<file path="src/rtl/sample_bank_ctrl_pkg.sv">
// Shared encoder definitions for the ping-pong sample bank controller.
// Holds the read-FSM state encoding and the sample RAM geometry used by
// the controller, its reader sub-module and the bus interface.
package sample_bank_ctrl_pkg;

    typedef enum logic [1:0] {
        R_IDLE  = 2'd0,
        R_RUN   = 2'd1,
        R_DRAIN = 2'd2
    } rd_state_t;

    localparam int RAM_DEPTH = 8192;
    localparam int SAMPLE_W  = 16;

endpackage

</file>
<file path="src/rtl/sample_bank_ctrl_if.sv">
// Bus bundle for sample_bank_ctrl: producer handshake, consumer stream and
// the two RAM ports. The controller uses the slave modport; the environment
// (producer, consumer, RAM) uses the master modport.
//   producer : iSample, iValid, oReady, iFlush
//   consumer : oBlockAvail, oBlockLen, iStartRead, oSample, oSampleValid, oLastSample
//   RAM      : oRamData1, oRamWAddr1, oRamWE1, oRamRAddr2, iRamQ2, oRamWE2
interface sample_bank_ctrl_if
    import sample_bank_ctrl_pkg::*;
#(
    parameter int ADDR_W = 16,
    parameter int LEN_W  = 13
) ();

    logic [SAMPLE_W-1:0] iSample;
    logic                iValid;
    logic                oReady;
    logic                iFlush;
    logic                oBlockAvail;
    logic [LEN_W-1:0]    oBlockLen;
    logic                iStartRead;
    logic [SAMPLE_W-1:0] oSample;
    logic                oSampleValid;
    logic                oLastSample;
    logic [SAMPLE_W-1:0] oRamData1;
    logic [ADDR_W-1:0]   oRamWAddr1;
    logic                oRamWE1;
    logic [ADDR_W-1:0]   oRamRAddr2;
    logic [SAMPLE_W-1:0] iRamQ2;
    logic                oRamWE2;

    modport slave (
        input  iSample, iValid, iFlush, iStartRead, iRamQ2,
        output oReady, oBlockAvail, oBlockLen, oSample, oSampleValid, oLastSample,
               oRamData1, oRamWAddr1, oRamWE1, oRamRAddr2, oRamWE2
    );

    modport master (
        output iSample, iValid, iFlush, iStartRead, iRamQ2,
        input  oReady, oBlockAvail, oBlockLen, oSample, oSampleValid, oLastSample,
               oRamData1, oRamWAddr1, oRamWE1, oRamRAddr2, oRamWE2
    );

endinterface

</file>
<file path="src/rtl/sample_bank_reader.sv">
// Read side of the ping-pong controller: owns the read bank pointer, issues
// one RAM port-2 address per cycle for the waiting block and delays the
// valid/last qualifiers by one cycle to line up with the registered RAM data.
// Ports:
//   iClock, iReset_n          clock, synchronous active-low reset
//   iBlockFull, iBlockLen     full flag and length of the bank at oBank
//   iStartRead                consumer start request
//   oBank                     bank currently owned by the reader
//   oDrain                    high in the cycle whose edge releases oBank
//   oBlockAvail, oBlockLen    waiting-block indication to the consumer
//   oRamRAddr2                registered RAM read address
//   oSampleValid, oLastSample registered stream qualifiers
//
// state   | meaning
// R_IDLE  | waiting for a full bank and a start request
// R_RUN   | issuing one read address per cycle
// R_DRAIN | last read data returning; bank is released at the next edge
module sample_bank_reader
    import sample_bank_ctrl_pkg::*;
#(
    parameter int BLOCK_SIZE = 4096,
    parameter int ADDR_W     = 16,
    parameter int LEN_W      = 13
) (
    input  logic              iClock,
    input  logic              iReset_n,
    input  logic              iBlockFull,
    input  logic [LEN_W-1:0]  iBlockLen,
    input  logic              iStartRead,
    output logic              oBank,
    output logic              oDrain,
    output logic              oBlockAvail,
    output logic [LEN_W-1:0]  oBlockLen,
    output logic [ADDR_W-1:0] oRamRAddr2,
    output logic              oSampleValid,
    output logic              oLastSample
);

    rd_state_t         state;
    logic [LEN_W-1:0]  rindex;      // next index to issue
    logic              issue;       // oRamRAddr2 holds a live address
    logic              issue_last;  // ...and it is the block's final one
    logic [ADDR_W-1:0] base;

    assign base        = oBank ? ADDR_W'(BLOCK_SIZE) : '0;
    assign oBlockAvail = (state == R_IDLE) && iBlockFull;
    assign oBlockLen   = oBlockAvail ? iBlockLen : '0;
    assign oDrain      = (state == R_DRAIN);

    always_ff @(posedge iClock) begin
        if (!iReset_n) begin
            state        <= R_IDLE;
            oBank        <= 1'b0;
            rindex       <= '0;
            issue        <= 1'b0;
            issue_last   <= 1'b0;
            oRamRAddr2   <= '0;
            oSampleValid <= 1'b0;
            oLastSample  <= 1'b0;
        end else begin
            // RAM data lags the address by one edge
            oSampleValid <= issue;
            oLastSample  <= issue & issue_last;
            case (state)
                R_IDLE: begin
                    if (iStartRead && oBlockAvail) begin
                        state      <= R_RUN;
                        oRamRAddr2 <= base;
                        issue      <= 1'b1;
                        issue_last <= (iBlockLen == LEN_W'(1));
                        rindex     <= LEN_W'(1);
                    end
                end
                R_RUN: begin
                    if (issue_last) begin
                        issue      <= 1'b0;
                        issue_last <= 1'b0;
                        state      <= R_DRAIN;
                    end else begin
                        oRamRAddr2 <= base + ADDR_W'(rindex);
                        issue_last <= (rindex == iBlockLen - LEN_W'(1));
                        rindex     <= rindex + LEN_W'(1);
                    end
                end
                R_DRAIN: begin
                    oBank <= ~oBank;
                    state <= R_IDLE;
                end
                default: state <= R_IDLE;
            endcase
        end
    end

endmodule

</file>
<file path="src/rtl/sample_bank_ctrl.sv">
// Ping-pong bank controller for the encoder's dual-port sample RAM. The
// producer fills one bank through RAM port 1 while the reader streams the
// other bank out through RAM port 2. Short blocks are closed with iFlush.
// Ports:
//   iClock    sole clock, rising edge
//   iReset_n  synchronous active-low reset
//   bus       sample_bank_ctrl_if.slave (producer, consumer and RAM signals)
module sample_bank_ctrl
    import sample_bank_ctrl_pkg::*;
#(
    parameter int BLOCK_SIZE = 4096,
    parameter int ADDR_W     = 16,
    parameter int LEN_W      = 13
) (
    input  logic              iClock,
    input  logic              iReset_n,
    sample_bank_ctrl_if.slave bus
);

    localparam int IDX_W = (BLOCK_SIZE > 2) ? $clog2(BLOCK_SIZE) : 1;

    logic              wbank;
    logic [IDX_W-1:0]  windex;
    logic [1:0]        full;
    logic [LEN_W-1:0]  blk_len [2];
    logic              accept;
    logic              close_full;
    logic              close_short;
    logic              rbank;
    logic              drain;
    logic              rd_avail;
    logic [LEN_W-1:0]  rd_len;
    logic [ADDR_W-1:0] rd_addr;
    logic              rd_valid;
    logic              rd_last;

    assign bus.oReady = ~full[wbank];
    assign accept     = bus.iValid & bus.oReady;
    assign close_full = accept && (windex == IDX_W'(BLOCK_SIZE - 1));
    // A flush only closes a bank that holds (or is receiving) at least one sample;
    // a flush landing on the block-completing sample is just a full block.
    assign close_short = bus.iFlush && !close_full && ((windex != '0) || accept);

    always_ff @(posedge iClock) begin
        if (!iReset_n) begin
            wbank          <= 1'b0;
            windex         <= '0;
            full           <= '0;
            blk_len[0]     <= '0;
            blk_len[1]     <= '0;
            bus.oRamWE1    <= 1'b0;
            bus.oRamWAddr1 <= '0;
            bus.oRamData1  <= '0;
        end else begin
            bus.oRamWE1 <= accept;
            if (accept) begin
                bus.oRamWAddr1 <= (wbank ? ADDR_W'(BLOCK_SIZE) : '0) + ADDR_W'(windex);
                bus.oRamData1  <= bus.iSample;
            end
            if (close_full || close_short) begin
                full[wbank]    <= 1'b1;
                blk_len[wbank] <= close_full ? LEN_W'(BLOCK_SIZE)
                                             : LEN_W'(windex) + LEN_W'(accept);
                wbank          <= ~wbank;
                windex         <= '0;
            end else if (accept) begin
                windex <= windex + IDX_W'(1);
            end
            // Reader always releases the bank the writer is not closing.
            if (drain) begin
                full[rbank] <= 1'b0;
            end
        end
    end

    sample_bank_reader #(
        .BLOCK_SIZE (BLOCK_SIZE),
        .ADDR_W     (ADDR_W),
        .LEN_W      (LEN_W)
    ) u_reader (
        .iClock       (iClock),
        .iReset_n     (iReset_n),
        .iBlockFull   (full[rbank]),
        .iBlockLen    (blk_len[rbank]),
        .iStartRead   (bus.iStartRead),
        .oBank        (rbank),
        .oDrain       (drain),
        .oBlockAvail  (rd_avail),
        .oBlockLen    (rd_len),
        .oRamRAddr2   (rd_addr),
        .oSampleValid (rd_valid),
        .oLastSample  (rd_last)
    );

    assign bus.oBlockAvail  = rd_avail;
    assign bus.oBlockLen    = rd_len;
    assign bus.oRamRAddr2   = rd_addr;
    assign bus.oSampleValid = rd_valid;
    assign bus.oLastSample  = rd_last;
    assign bus.oSample      = bus.iRamQ2;
    assign bus.oRamWE2      = 1'b0;

endmodule

</file>
<file path="src/flat_wrapper.sv">
// flat-port wrapper written by rule: the top's interface ports become plain ports
module sample_bank_ctrl_flat import sample_bank_ctrl_pkg::*;
#(
    parameter int BLOCK_SIZE = 4096,
    parameter int ADDR_W     = 16,
    parameter int LEN_W      = 13
)
  (iClock, iReset_n, bus_iSample, bus_iValid, bus_iFlush, bus_iStartRead, bus_iRamQ2, bus_oReady, bus_oBlockAvail, bus_oBlockLen, bus_oSample, bus_oSampleValid, bus_oLastSample, bus_oRamData1, bus_oRamWAddr1, bus_oRamWE1, bus_oRamRAddr2, bus_oRamWE2);
  sample_bank_ctrl_if #(.ADDR_W(ADDR_W), .LEN_W(LEN_W)) bus_i ();
  input  logic iClock;
  input  logic iReset_n;
  input wire logic [$bits(bus_i.iSample)-1:0] bus_iSample;
  input wire logic [$bits(bus_i.iValid)-1:0] bus_iValid;
  input wire logic [$bits(bus_i.iFlush)-1:0] bus_iFlush;
  input wire logic [$bits(bus_i.iStartRead)-1:0] bus_iStartRead;
  input wire logic [$bits(bus_i.iRamQ2)-1:0] bus_iRamQ2;
  output wire logic [$bits(bus_i.oReady)-1:0] bus_oReady;
  output wire logic [$bits(bus_i.oBlockAvail)-1:0] bus_oBlockAvail;
  output wire logic [$bits(bus_i.oBlockLen)-1:0] bus_oBlockLen;
  output wire logic [$bits(bus_i.oSample)-1:0] bus_oSample;
  output wire logic [$bits(bus_i.oSampleValid)-1:0] bus_oSampleValid;
  output wire logic [$bits(bus_i.oLastSample)-1:0] bus_oLastSample;
  output wire logic [$bits(bus_i.oRamData1)-1:0] bus_oRamData1;
  output wire logic [$bits(bus_i.oRamWAddr1)-1:0] bus_oRamWAddr1;
  output wire logic [$bits(bus_i.oRamWE1)-1:0] bus_oRamWE1;
  output wire logic [$bits(bus_i.oRamRAddr2)-1:0] bus_oRamRAddr2;
  output wire logic [$bits(bus_i.oRamWE2)-1:0] bus_oRamWE2;
  assign bus_i.iSample = bus_iSample;
  assign bus_i.iValid = bus_iValid;
  assign bus_i.iFlush = bus_iFlush;
  assign bus_i.iStartRead = bus_iStartRead;
  assign bus_i.iRamQ2 = bus_iRamQ2;
  assign bus_oReady = bus_i.oReady;
  assign bus_oBlockAvail = bus_i.oBlockAvail;
  assign bus_oBlockLen = bus_i.oBlockLen;
  assign bus_oSample = bus_i.oSample;
  assign bus_oSampleValid = bus_i.oSampleValid;
  assign bus_oLastSample = bus_i.oLastSample;
  assign bus_oRamData1 = bus_i.oRamData1;
  assign bus_oRamWAddr1 = bus_i.oRamWAddr1;
  assign bus_oRamWE1 = bus_i.oRamWE1;
  assign bus_oRamRAddr2 = bus_i.oRamRAddr2;
  assign bus_oRamWE2 = bus_i.oRamWE2;
  sample_bank_ctrl #(.BLOCK_SIZE(BLOCK_SIZE), .ADDR_W(ADDR_W), .LEN_W(LEN_W)) u_core (.iClock(iClock), .iReset_n(iReset_n), .bus(bus_i));
endmodule
</file>
<file path="config.mk">
export PLATFORM = asap7
export DESIGN_NAME = sample_bank_ctrl_flat
export DESIGN_NICKNAME = d
export VERILOG_FILES = /design/src/rtl/sample_bank_ctrl_pkg.sv /design/src/rtl/sample_bank_ctrl_if.sv /design/src/rtl/sample_bank_reader.sv /design/src/rtl/sample_bank_ctrl.sv /design/src/flat_wrapper.sv
export SDC_FILE = /design/constraint.sdc
export NUM_CORES = 1
export LEC_CHECK = 0
export ABC_AREA = 0
export BUFFER_PORTS_ARGS = -buffer_cell BUFx2_ASAP7_75t_R
export CAP_MARGIN = 40
export CORE_MARGIN = 0.75
export CORE_UTILIZATION = 45
export CORNER = BC
export DETAILED_ROUTE_END_ITERATION = 16
export GPL_TIMING_DRIVEN = 1
export PLACE_DENSITY = 0.69
export REMOVE_ABC_BUFFERS = 1
export SLEW_MARGIN = 20
export SYNTH_ARGS = -nofsm -noshare
export SYNTH_HDL_FRONTEND = slang
export SYNTH_SLANG_ARGS = --single-unit
</file>
<file path="constraint.sdc">
# times in ps, capacitances in fF
create_clock -name iClock -period 670 [get_ports iClock]
set_input_delay 134 -clock iClock [delete_from_list [all_inputs] [get_ports iClock]]
set_output_delay 134 -clock iClock [all_outputs]
set_load 5 [all_outputs]
</file>
==> flow_summary.ini, run 1 <==
[outcome]
status = completed

[power_and_ir_drop]
total_power_w = 0.000580
switchingPower_w = 0.000171
internal-power_w = 0.000409
power.density_nw_per_um2 = 7070
clkPwrFrac_pct = 32.1
power_frac_comb_pct = 22.2
sequentialPowerShare_pct = 45.7
ir_drop_mv = 2.17
cellLeakagePower_nw = 50.8
swShare_pct = 29.6

[clocking]
cts_max_level = 3
cts_tree = done
clkSinkCount = 106
cts_made_buffers = 9
postCtsSetupRepairBufs = 0
cts_root_buf = BUFx4
clk_latency_ps = 51
hold_buffers = 0
cts_resized = 0
clk_pin_slew_ps = 23
clockBufferDepth = 2

[cells_and_area]
seq_area_um2 = 30.9
layout.nets = 641
area_delta_synth_final_pct = 9.03
final_common_cell = DFFHQNx1
layout.cells.non_filler = 703
design_area_um2 = 82.1
drive_gt1_share_pct = 35.6
fillers = 817
multi_input_area_um2 = 36.5
fin_util_pct = 50.1
insertedDiodeCount = 0
layout_common_cells = DFFHQNx1, BUFx2, INVx1

[sta]
final_hold_viol_count = 0
rsz0062_at_grt = false
worstMarginPinSlew_ps = 143
fmax_mhz = 2640
slew_headroom_pct = 55.4
maxSlewViolCount = 0
setup_viol = 0
period_needed_ps = 378
timing.final.crit_share_pct = 56.5
fin_skew_ps = 3.68
setup_tns_ps = 0

[worst_setup_path]
reg2reg_to = u_core.blk_len[0][6]$_SDFFCE_PN0P_
critPathMaxFanout = 21
worstPathRequired_ps = 536
crit_buf_inv = 2
arrival_ps = 244
endpoint_kind = primary output
reg2reg_slack_ps = 311
rr_startpoint = u_core.wbank$_SDFFE_PN0P_
worstPathCellList = INVx2 > AOI21x1 > AND2x2 > BUFx2
crit_path_start_kind = flip-flop
crit_type = flip-flop to primary output
critPathSlowestCell = DFFHQNx1
worst_path_largest_cell_delay_ps = 73
worst_r2r_path_depth = 8
cpLargestDelayFamily = flip-flops

[global_routing]
grt_pass1_vias = 4624
overflow = 0
grt_usage_pct = 7.97
grt_max_degree = 45
grt_pass1_wl_um = 2180

[drt]
dr.pass1.iters = 4
routed_wl_um = 1350
viasPerCell = 6.95
ant_nets = 0
drc_errors = 0
wire_per_inst_um = 1.92
drt-initial-drc-count = 78
num_vias = 4886

[synthesis]
avgSynthCellArea_um2 = 0.133
synthCells = 566
synth-simple-area-share_pct = 19.7
synth_compound_area_share_pct = 21.6
synth_cell_type_count = 34
synth_seq_cells = 106
netlist_area_um2 = 75.3
synthAdderAreaFrac_pct = 0
ys_warn_count = 1
synth_comb_area_leader = compound AO/OA/AOI/OAI gates
synth_xor_area_share_pct = 7.24
seq_area_frac_synth_pct = 41.1

[placement]
port_buffers = 81
placed_cells = 687
place.gp.congestion = 0.539
placed_cell_area_um2 = 79.2
dp_hpwl_um = 1030

[hold_path]
hold_end = u_core.u_reader.oRamRAddr2[3]$_SDFFE_PN0P_
hold_depth = 1
min_path_type = flip-flop to flip-flop
hold_start = u_core.u_reader.oRamRAddr2[3]$_SDFFE_PN0P_

[flow_run]
maxCapViolCount = 0

[floorplanning]
start_util_pct = 46.0
die_h_um = 14.4
row_count = 47
core_area_um2 = 164
die_area_um2 = 208
ios = 120
chipWidth_um = 14.4
==> Yosys cell counts, drive strengths merged <==
cell type	count	share of area, %
AOI221	2	0.54
NOR3	1	0.21
OR4	9	1.2
NAND2	33	3.9
OA21	5	0.68
OR5	4	0.62
OA211	29	4.5
AO21	39	4.5
XOR2	6	1.3
OAI22	36	7.0
AND4	5	0.68
BUF	59	6.6
AO32	2	0.31
OA33	1	0.19
AND5	1	0.15
AND2	41	4.8
INV	64	3.8
AOI22	1	0.19
AO33	2	0.39
NOR2	24	2.8
OR2	5	0.58
AOI21	12	1.9
TIELO	1	0.058
AO221	1	0.19
XNOR2	28	6.0
DFFHQN	106	41
OR3	17	2.0
AND3	24	2.8
OAI21	8	1.2
==> routing by layer <==
metal	vias up	track usage [%]	routed length [um]
M7	-	0	0
M6	0	0.522	10
M5	14	2.77	66
M4	89	3.31	104
M3	226	15.6	642
M2	2602	17.1	526
M1	1955	-	-
==> power by group through the flow <==
stage               Sequential [W]  Combinational [W]  Clock (W)
finish                    0.000265           0.000129   0.000186
global route              0.000266           0.000134   0.000195
CTS                       0.000265           0.000129   0.000188
detailed placement        0.000275           0.000129          0
global placement          0.000275           0.000127          0
floorplan                 0.000274           0.000104          0
==> worst reg2reg max path, stage by stage, from the launching register on <==
cell	delay (ps)
DFFHQNx1	55
AND2x2	23
AOI21x1	13
INVx1	42
NAND2x1	75
AND4x1	42
OAI21x1	15
AO21x1	60
OAI22x1	24
==> through the flow <==
stage / hold slack (ps) / setup slack, ps
after CTS: 36.4 / 290
after global placement: 35.4 / 285
after floorplan: 34.0 / 330
after global routing: 37.0 / 280
after detailed placement: 35.7 / 282
final: 36.2 / 292
==> how the worst max path moves through the flow <==
| stage | from | end | cells after the start |
|---|---|---|---|
| 2_1_floorplan | u_core.wbank$_SDFFE_PN0P_ | u_core.blk_len[1][11]$_SDFFCE_PN0P_ | 8 |
| 3_5_place_dp | bus_iValid | u_core.blk_len[0][6]$_SDFFCE_PN0P_ | 7 |
| 5_1_grt | flip-flop | bus_oBlockLen[1] | 4 |
| 4_1_cts | u_core.u_reader.state[1]$_SDFFE_PN0P_ | bus_oBlockLen[3] | 5 |
| 3_3_place_gp | bus_iValid | u_core.blk_len[1][5]$_SDFFCE_PN0P_ | 7 |
| 6_report | flip-flop | bus_oBlockLen[0] | 4 |
==> final cells by class <==
cell class              instances  area share [%]
tie cells                       6           0.320
repair buffers                 81            7.19
inverters                      64            3.45
well taps                      94            3.34
multi-input cells             336            44.5
clock buffers                  13            2.86
flip-flops and latches        106            37.7
clock inverters                 3           0.657
==> cell families (layout without fill, tap and decap cells) <==
| logic type | after synthesis | after routing |
|---|---|---|
| other | 1 | 6 |
| and+or+nand+nor | 164 | 164 |
| xor gates and xnor gates | 34 | 34 |
| AOI/OAI and AO/OA | 138 | 138 |
| DFF | 106 | 106 |
| buffers and inverters | 123 | 161 |
==> flip-flops by register name, indices dropped and copies added (netlist names), named ones only <==
signal and count:
u_core.blk_len 26, u_core.bus.oRamData1 16, u_core.bus.oRamWAddr1 13, u_core.bus.oRamWE1 1, u_core.full 2, u_core.u_reader.issue 1, u_core.u_reader.issue_last 1, u_core.u_reader.oBank 1
u_core.u_reader.oLastSample 1, u_core.u_reader.oRamRAddr2 14, u_core.u_reader.oSampleValid 1, u_core.u_reader.rindex 13, u_core.u_reader.state 2, u_core.wbank 1, u_core.windex 12
Power figures use the tool's default switching activity.
==> run 2, diff against run 1 <==
--- a/config.mk
+++ b/config.mk
@@ -5,7 +5,7 @@
 export SDC_FILE = /design/constraint.sdc
 export NUM_CORES = 1
 export LEC_CHECK = 0
-export ABC_AREA = 0
+export ABC_AREA = 1
 export BUFFER_PORTS_ARGS = -buffer_cell BUFx2_ASAP7_75t_R
 export CAP_MARGIN = 40
 export CORE_MARGIN = 0.75
@@ -13,7 +13,7 @@
 export CORNER = BC
 export DETAILED_ROUTE_END_ITERATION = 16
 export GPL_TIMING_DRIVEN = 1
-export PLACE_DENSITY = 0.69
+export PLACE_DENSITY = 0.68
 export REMOVE_ABC_BUFFERS = 1
 export SLEW_MARGIN = 20
 export SYNTH_ARGS = -nofsm -noshare
==> constraint.sdc (replaced) <==
# times in ps, capacitances in fF
create_clock -name iClock -period 380 [get_ports iClock]
set_input_delay 76 -clock iClock [delete_from_list [all_inputs] [get_ports iClock]]
set_output_delay 76 -clock iClock [all_outputs]
set_load 5 [all_outputs]
==> run 2 against run 1 <==
Compared with the run above: cell area grew 12%; non-clock buffer count grew 4; worst hold slack lost 1.1 ps; count of clock-buffer cells in the layout is the same; setup slack lost 230 ps; largest power group unchanged.
==> flow_summary.ini, run 2 <==
[cells_and_area]
layout_common_cells = INVx1, DFFHQNx1, NAND2x1
final_common_cell = INVx1
area_delta_synth_final_pct = 10.1
largest_reg_flops = 26
top_register = u_core.blk_len
largestRegisters = u_core.blk_len (26), u_core.bus.oRamData1 (16), u_core.u_reader.oRamRAddr2 (14)
layout.nets = 780
drive_gt1_share_pct = 30.7
fillers = 988
insertedDiodeCount = 0

[sta]
maxSlewViolCount = 0
rsz0062_at_grt = false
fmax_mhz = 3170
slew_headroom_pct = 63.0
fin_ws_ps = 64.5
setup_tns_ps = 0
fin_skew_ps = 3.92
period_needed_ps = 316
final_hold_viol_count = 0
hold_ws_ps = 35.0
setup_viol = 0
worstMarginPinSlew_ps = 118
timing.final.crit_share_pct = 83.0

[floorplanning]
die_area_um2 = 228
chipWidth_um = 15.1
ios = 120
core_area_um2 = 183
start_util_pct = 45.6
row_count = 50
die_h_um = 15.1

[drt]
drc_errors = 0
ant_nets = 0
wl_m2_um = 586
routed_wl_um = 1510
wire_per_inst_um = 1.78
dr.pass1.iters = 2
num_vias = 5401
dr_wl_m4_um = 124
viasPerCell = 6.37
drt-initial-drc-count = 80
dr_wl_m3_um = 742

[hold_path]
hold_start = u_core.u_reader.issue$_SDFFE_PN0P_
min_path_type = flip-flop to flip-flop
hold_depth = 1
hold_end = u_core.u_reader.oSampleValid$_SDFF_PN0_

[synthesis]
yosysTopAreaCellShare_pct = 37.1
synth.area.top_cells = DFFHQNx1, NAND2x1, OA21x2, OAI21x1, NOR2x1
synthCells = 692
synth_xor_area_share_pct = 3.65
netlist_area_um2 = 83.4
synth_seq_cells = 106
synth.most_common_cell = INVx1
netlist_top_cells_count = INVx1, DFFHQNx1, NAND2x1
ys_warn_count = 1
synthAdderAreaFrac_pct = 0
synth_area_leader_cell = DFFHQNx1
avgSynthCellArea_um2 = 0.121
ys.flop_type = DFFHQNx1
synth_cell_type_count = 29
synth_compound_area_share_pct = 20.9
seq_area_frac_synth_pct = 37.1
synth-simple-area-share_pct = 27.8
synth_comb_area_leader = simple AND/OR/NAND/NOR gates
postSynth.asyncResetShare_pct = 0

[flow_run]
maxCapViolCount = 0

[placement]
post-place-ws_ps = 79.2
place.gp.congestion = 0.550
port_buffers = 81
dp_hpwl_um = 1200

[global_routing]
overflow = 0
grt_pass1_vias = 5288
grt_pass1_wl_um = 2470
grt_max_degree = 37
grt_usage_pct = 8.37

[clocking]
clkSinkCount = 106
cts_resized = 0
clk_pin_slew_ps = 23
cts_max_level = 3
postCtsSetupRepairBufs = 0
cts_root_buf = BUFx4
hold_buffers = 0
cts_made_buffers = 9
clockBufferDepth = 2
cts_tree = done
clk_latency_ps = 52

[worst_setup_path]
critPathMaxFanout = 28
crit_path_start_kind = flip-flop
reg2reg_to = u_core.blk_len[0][10]$_SDFFCE_PN0P_
endpoint_kind = primary output
crit_type = flip-flop to primary output
reg2reg_slack_ps = 85
worst_r2r_path_depth = 9
arrival_ps = 240
worstPathRequired_ps = 304
rr_startpoint = u_core.wbank$_SDFFE_PN0P_

[outcome]
status = completed

[power_and_ir_drop]
ir_drop_mv = 3.23
power.density_nw_per_um2 = 11200
cellLeakagePower_nw = 57.8
-- run 2: cell count changes after synthesis, sizes merged, moves of 11 or more --
| cell | delta |
|---|---|
| NOR2 | +33 |
| AO21 | -19 |
| OA211 | -25 |
| OAI21 | +36 |
| AND3 | +11 |
| INV | +46 |
| OAI22 | -36 |
| OA21 | +47 |
| AOI21 | +15 |
| XOR2 | +12 |
| OR3 | -17 |
| NAND2 | +66 |
| XNOR2 | -27 |
-- run 2: layer usage --
metal | vias to the layer above | global-route usage (%)
M3 | 221 | 16.9
M4 | 63 | 3.79
M7 | - | 0
M6 | 4 | 0.625
M1 | 2260 | -
M2 | 2837 | 17.7
M5 | 16 | 1.96
-- run 2: cells by family (layout without fill, tap and decap cells) --
| kind of cell | Yosys count | after routing |
|---|---|---|
| buffers and inverters | 160 | 211 |
| other | 1 | 6 |
| XOR/XNOR | 19 | 19 |
| AO/OA/AOI/OAI | 159 | 159 |
| AND/OR/NAND/NOR | 247 | 247 |
| flip-flops | 106 | 106 |
-- run 2: cell type report --
type	instances	area (um^2)	area share [%]
Clock buffer	13	2.10	2.29
Inverter	110	4.87	5.30
Clock inverter	3	0.802	0.873
Tap cell	100	2.92	3.18
Sequential cell	106	30.9	33.7
Tie cell	6	0.262	0.286
Multi-Input combinational cell	425	43.7	47.6
Timing Repair Buffer	85	6.25	6.81
-- run 2: worst max path at each step --
| stage | from | end | slack [ps] | depth (start not counted) |
|---|---|---|---|---|
| final | flip-flop | bus_oBlockLen[2] | 64 | 6 |
| after global routing | flip-flop | bus_oBlockLen[2] | 54 | 6 |
| after CTS | flip-flop | bus_oBlockLen[2] | 62 | 6 |
| after detailed placement | u_core.wbank$_SDFFE_PN0P_ | u_core.blk_len[0][6]$_SDFFCE_PN0P_ | 79 | 9 |
| after global placement | u_core.wbank$_SDFFE_PN0P_ | u_core.blk_len[0][9]$_SDFFCE_PN0P_ | 83 | 9 |
| after floorplan | u_core.wbank$_SDFFE_PN0P_ | u_core.blk_len[1][0]$_SDFFCE_PN0P_ | 20 | 9 |
-- run 2: power by group --
group          total (W)  internal, W  switching, W  leakage (nW)
clock network   0.000313     0.000157      0.000156          2.18
registers       0.000466     0.000454     0.0000121          17.4
logic           0.000246    0.0000907      0.000155          38.2
-- run 2: critical path: stages (launching register included) --
cell and delay [ps]:
DFFHQNx1 46, BUFx3 38, NAND2x1 22, NAND2x1 17, INVx1 19, AND3x1 21, BUFx2 20
-- run 2: metrics by stage --
step	utilization (%)	cells	instance area [um^2]	power, W
2_1_floorplan	-	647	79.8	0.000682
3_3_place_gp	48.6	832	88.9	0.000728
3_5_place_dp	48.6	832	88.9	0.000730
4_1_cts	50.2	848	91.8	0.00103
5_1_grt	50.2	848	91.8	0.00105
6_report	50.2	848	91.8	0.00103
==> run 3, diff against run 2 <==
--- a/config.mk
+++ b/config.mk
@@ -13,7 +13,7 @@
 export CORNER = BC
 export DETAILED_ROUTE_END_ITERATION = 16
 export GPL_TIMING_DRIVEN = 1
-export PLACE_DENSITY = 0.68
+export PLACE_DENSITY = 0.71
 export REMOVE_ABC_BUFFERS = 1
 export SLEW_MARGIN = 20
 export SYNTH_ARGS = -nofsm -noshare
==> constraint.sdc (replaced) <==
# times in ps, capacitances in fF
create_clock -name iClock -period 268 [get_ports iClock]
set_input_delay 53.6 -clock iClock [delete_from_list [all_inputs] [get_ports iClock]]
set_output_delay 53.6 -clock iClock [all_outputs]
set_load 5 [all_outputs]
==> run 3 against run 2 <==
Compared with the run above: clock power is 26% higher; routed wire length is 2.9% higher; critical path depth stayed put; sequential cell count stayed put; clock skew is 0.92 ps higher; utilization is 1.1 points higher; first-iteration DRC count is 14% lower; register-to-register slack worse by 72 ps; sequential power is 42% higher; worst hold slack worse by 24 ps; non-clock buffer count is 23 higher; via count is 2.8% higher; critical path type unchanged; largest cell class unchanged.
==> flow_summary.ini, run 3 (same netlist as run 2, synthesis figures left out) <==
[outcome]
status = completed

[worst_setup_path]
crit_end = bus_oBlockLen[9]
reg2reg_slack_ps = 13
crit_path_start_kind = flip-flop
endpoint_kind = primary output
worst_r2r_path_depth = 14
critPathMaxFanout = 9
crit_type = flip-flop to primary output
reg2reg_to = u_core.u_reader.issue_last$_SDFFE_PN0P_
arrival_ps = 207
worstPathRequired_ps = 214

[drt]
dr_wl_m3_um = 780
drt-initial-drc-count = 69
wire_per_inst_um = 1.79
drc_errors = 0
ant_nets = 0
dr_wl_m4_um = 153
wl_m2_um = 572
viasPerCell = 6.37
routed_wl_um = 1560
num_vias = 5550
dr.pass1.iters = 4

[sta]
worstMarginPinSlew_ps = 76.3
period_needed_ps = 261
fin_skew_ps = 4.83
fin_ws_ps = 7.47
timing.final.crit_share_pct = 97.2
hold_ws_ps = 10.9
setup_tns_ps = 0
slew_headroom_pct = 76.1
rsz0062_at_grt = true
fmax_mhz = 3840
setup_viol = 0
final_hold_viol_count = 0
maxSlewViolCount = 0

[global_routing]
grt_pass1_wl_um = 2520
overflow = 0
grt_max_degree = 37
grt_pass1_vias = 5466
grt_usage_pct = 8.56

[power_and_ir_drop]
sequentialPowerShare_pct = 46.6
cellLeakagePower_nw = 61.6
swShare_pct = 33.4
ir_drop_mv = 5.39
switchingPower_w = 0.000474
power.density_nw_per_um2 = 15100
power_frac_comb_pct = 25.8
total_power_w = 0.00142
internal-power_w = 0.000944
clkPwrFrac_pct = 27.7

[hold_path]
min_path_type = primary input to flip-flop
hold_start = bus_iSample[3]

[placement]
dp_hpwl_um = 1230
placed_cell_area_um2 = 90.3
place.gp.congestion = 0.556
port_buffers = 81
post-place-ws_ps = 6.26

[clocking]
clockBufferDepth = 2
hold_buffers = 0
cts_tree = done
cts_made_buffers = 9
clk_latency_ps = 52
clk_pin_slew_ps = 29
cts_root_buf = BUFx4
clkSinkCount = 106
cts_max_level = 3

[flow_run]
maxCapViolCount = 0

[floorplanning]
chipWidth_um = 15.1
row_count = 50
start_util_pct = 45.6
core_area_um2 = 183
die_h_um = 15.1
die_area_um2 = 228
ios = 120

[cells_and_area]
area_delta_synth_final_pct = 12.5
layout_common_cells = INVx1, DFFHQNx1, NAND2x1
largest_reg_flops = 26
largestRegisters = u_core.blk_len (26), u_core.bus.oRamData1 (16), u_core.u_reader.oRamRAddr2 (14)
insertedDiodeCount = 0
top_register = u_core.blk_len
drive_gt1_share_pct = 33.7
layout.nets = 803
design_area_um2 = 93.8
run 3: changes by cell type in the layout (fill, tap and decap cells not counted), moves of 2 or more:
cell / change
BUFx3: +19
BUFx2: -5
BUFx4f: +5
BUFx6f: +3
CKINVDCx6p67: -2
INVx1: -2
INVx2: +2
INVx8: +2
NAND2x1: -2
NAND2x2: +2
run 3: worst min path at each step:
stage                                                       end  cells after the start
final                      u_core.bus.oRamData1[3]$_SDFFE_PN0P_                      2
after detailed placement    u_core.blk_len[0][10]$_SDFFCE_PN0P_                      1
after CTS                 u_core.bus.oRamData1[12]$_SDFFE_PN0P_                      2
after global routing       u_core.bus.oRamData1[3]$_SDFFE_PN0P_                      2
after floorplan             u_core.blk_len[0][10]$_SDFFCE_PN0P_                      1
after global placement      u_core.blk_len[0][12]$_SDFFCE_PN0P_                      1
run 3: stage by stage:
stage	utilization, %	instances
detailed placement	49.3	846
CTS	51.0	870
global placement	49.3	846
global route	51.3	871
floorplan	-	647
finish	51.3	871
run 3: worst max-delay path: stages (launching register included):
cell and delay [ps]:
DFFHQNx1 49, BUFx10 25, BUFx6f 15, NAND2x1 7, AND2x2 19, AND3x1 18
BUFx2 19
run 3: final cells by class:
| class | count | area [um^2] |
|---|---|---|
| fillers | 933 | 89.2 |
| multi-input cells | 425 | 44.0 |
| flip-flops and latches | 106 | 30.9 |
| repair buffers | 108 | 8.73 |
| inverters | 110 | 4.91 |
| well taps | 100 | 2.92 |
| clock buffers | 11 | 1.47 |
| clock inverters | 5 | 0.612 |
| tie cells | 6 | 0.262 |
run 3: timing repair:
item	4_1_cts	5_1_grt
gates cloned	1	0
gates resized for setup	5	13
pin swaps	1	0
endpoints found under the setup margin	7	9
setup buffers	7	1
run 3: power groups by stage:
stage	clock network (W)	logic [W]	registers, W
3_5_place_dp	0	0.000362	0.000686
4_1_cts	0.000396	0.000366	0.000660
5_1_grt	0.000412	0.000381	0.000662
2_1_floorplan	0	0.000283	0.000684
6_report	0.000393	0.000365	0.000660
3_3_place_gp	0	0.000358	0.000685
run 3: metal layers:
| metal | up-vias | global-route usage [%] | part of all wire, % |
|---|---|---|---|
| M7 | - | 0 | 0 |
| M4 | 65 | 4.00 | 9.8 |
| M2 | 2920 | 17.5 | 37 |
| M1 | 2306 | - | - |
| M6 | 0 | 0.455 | 0.51 |
| M5 | 12 | 1.78 | 2.6 |
| M3 | 247 | 18.0 | 50 |
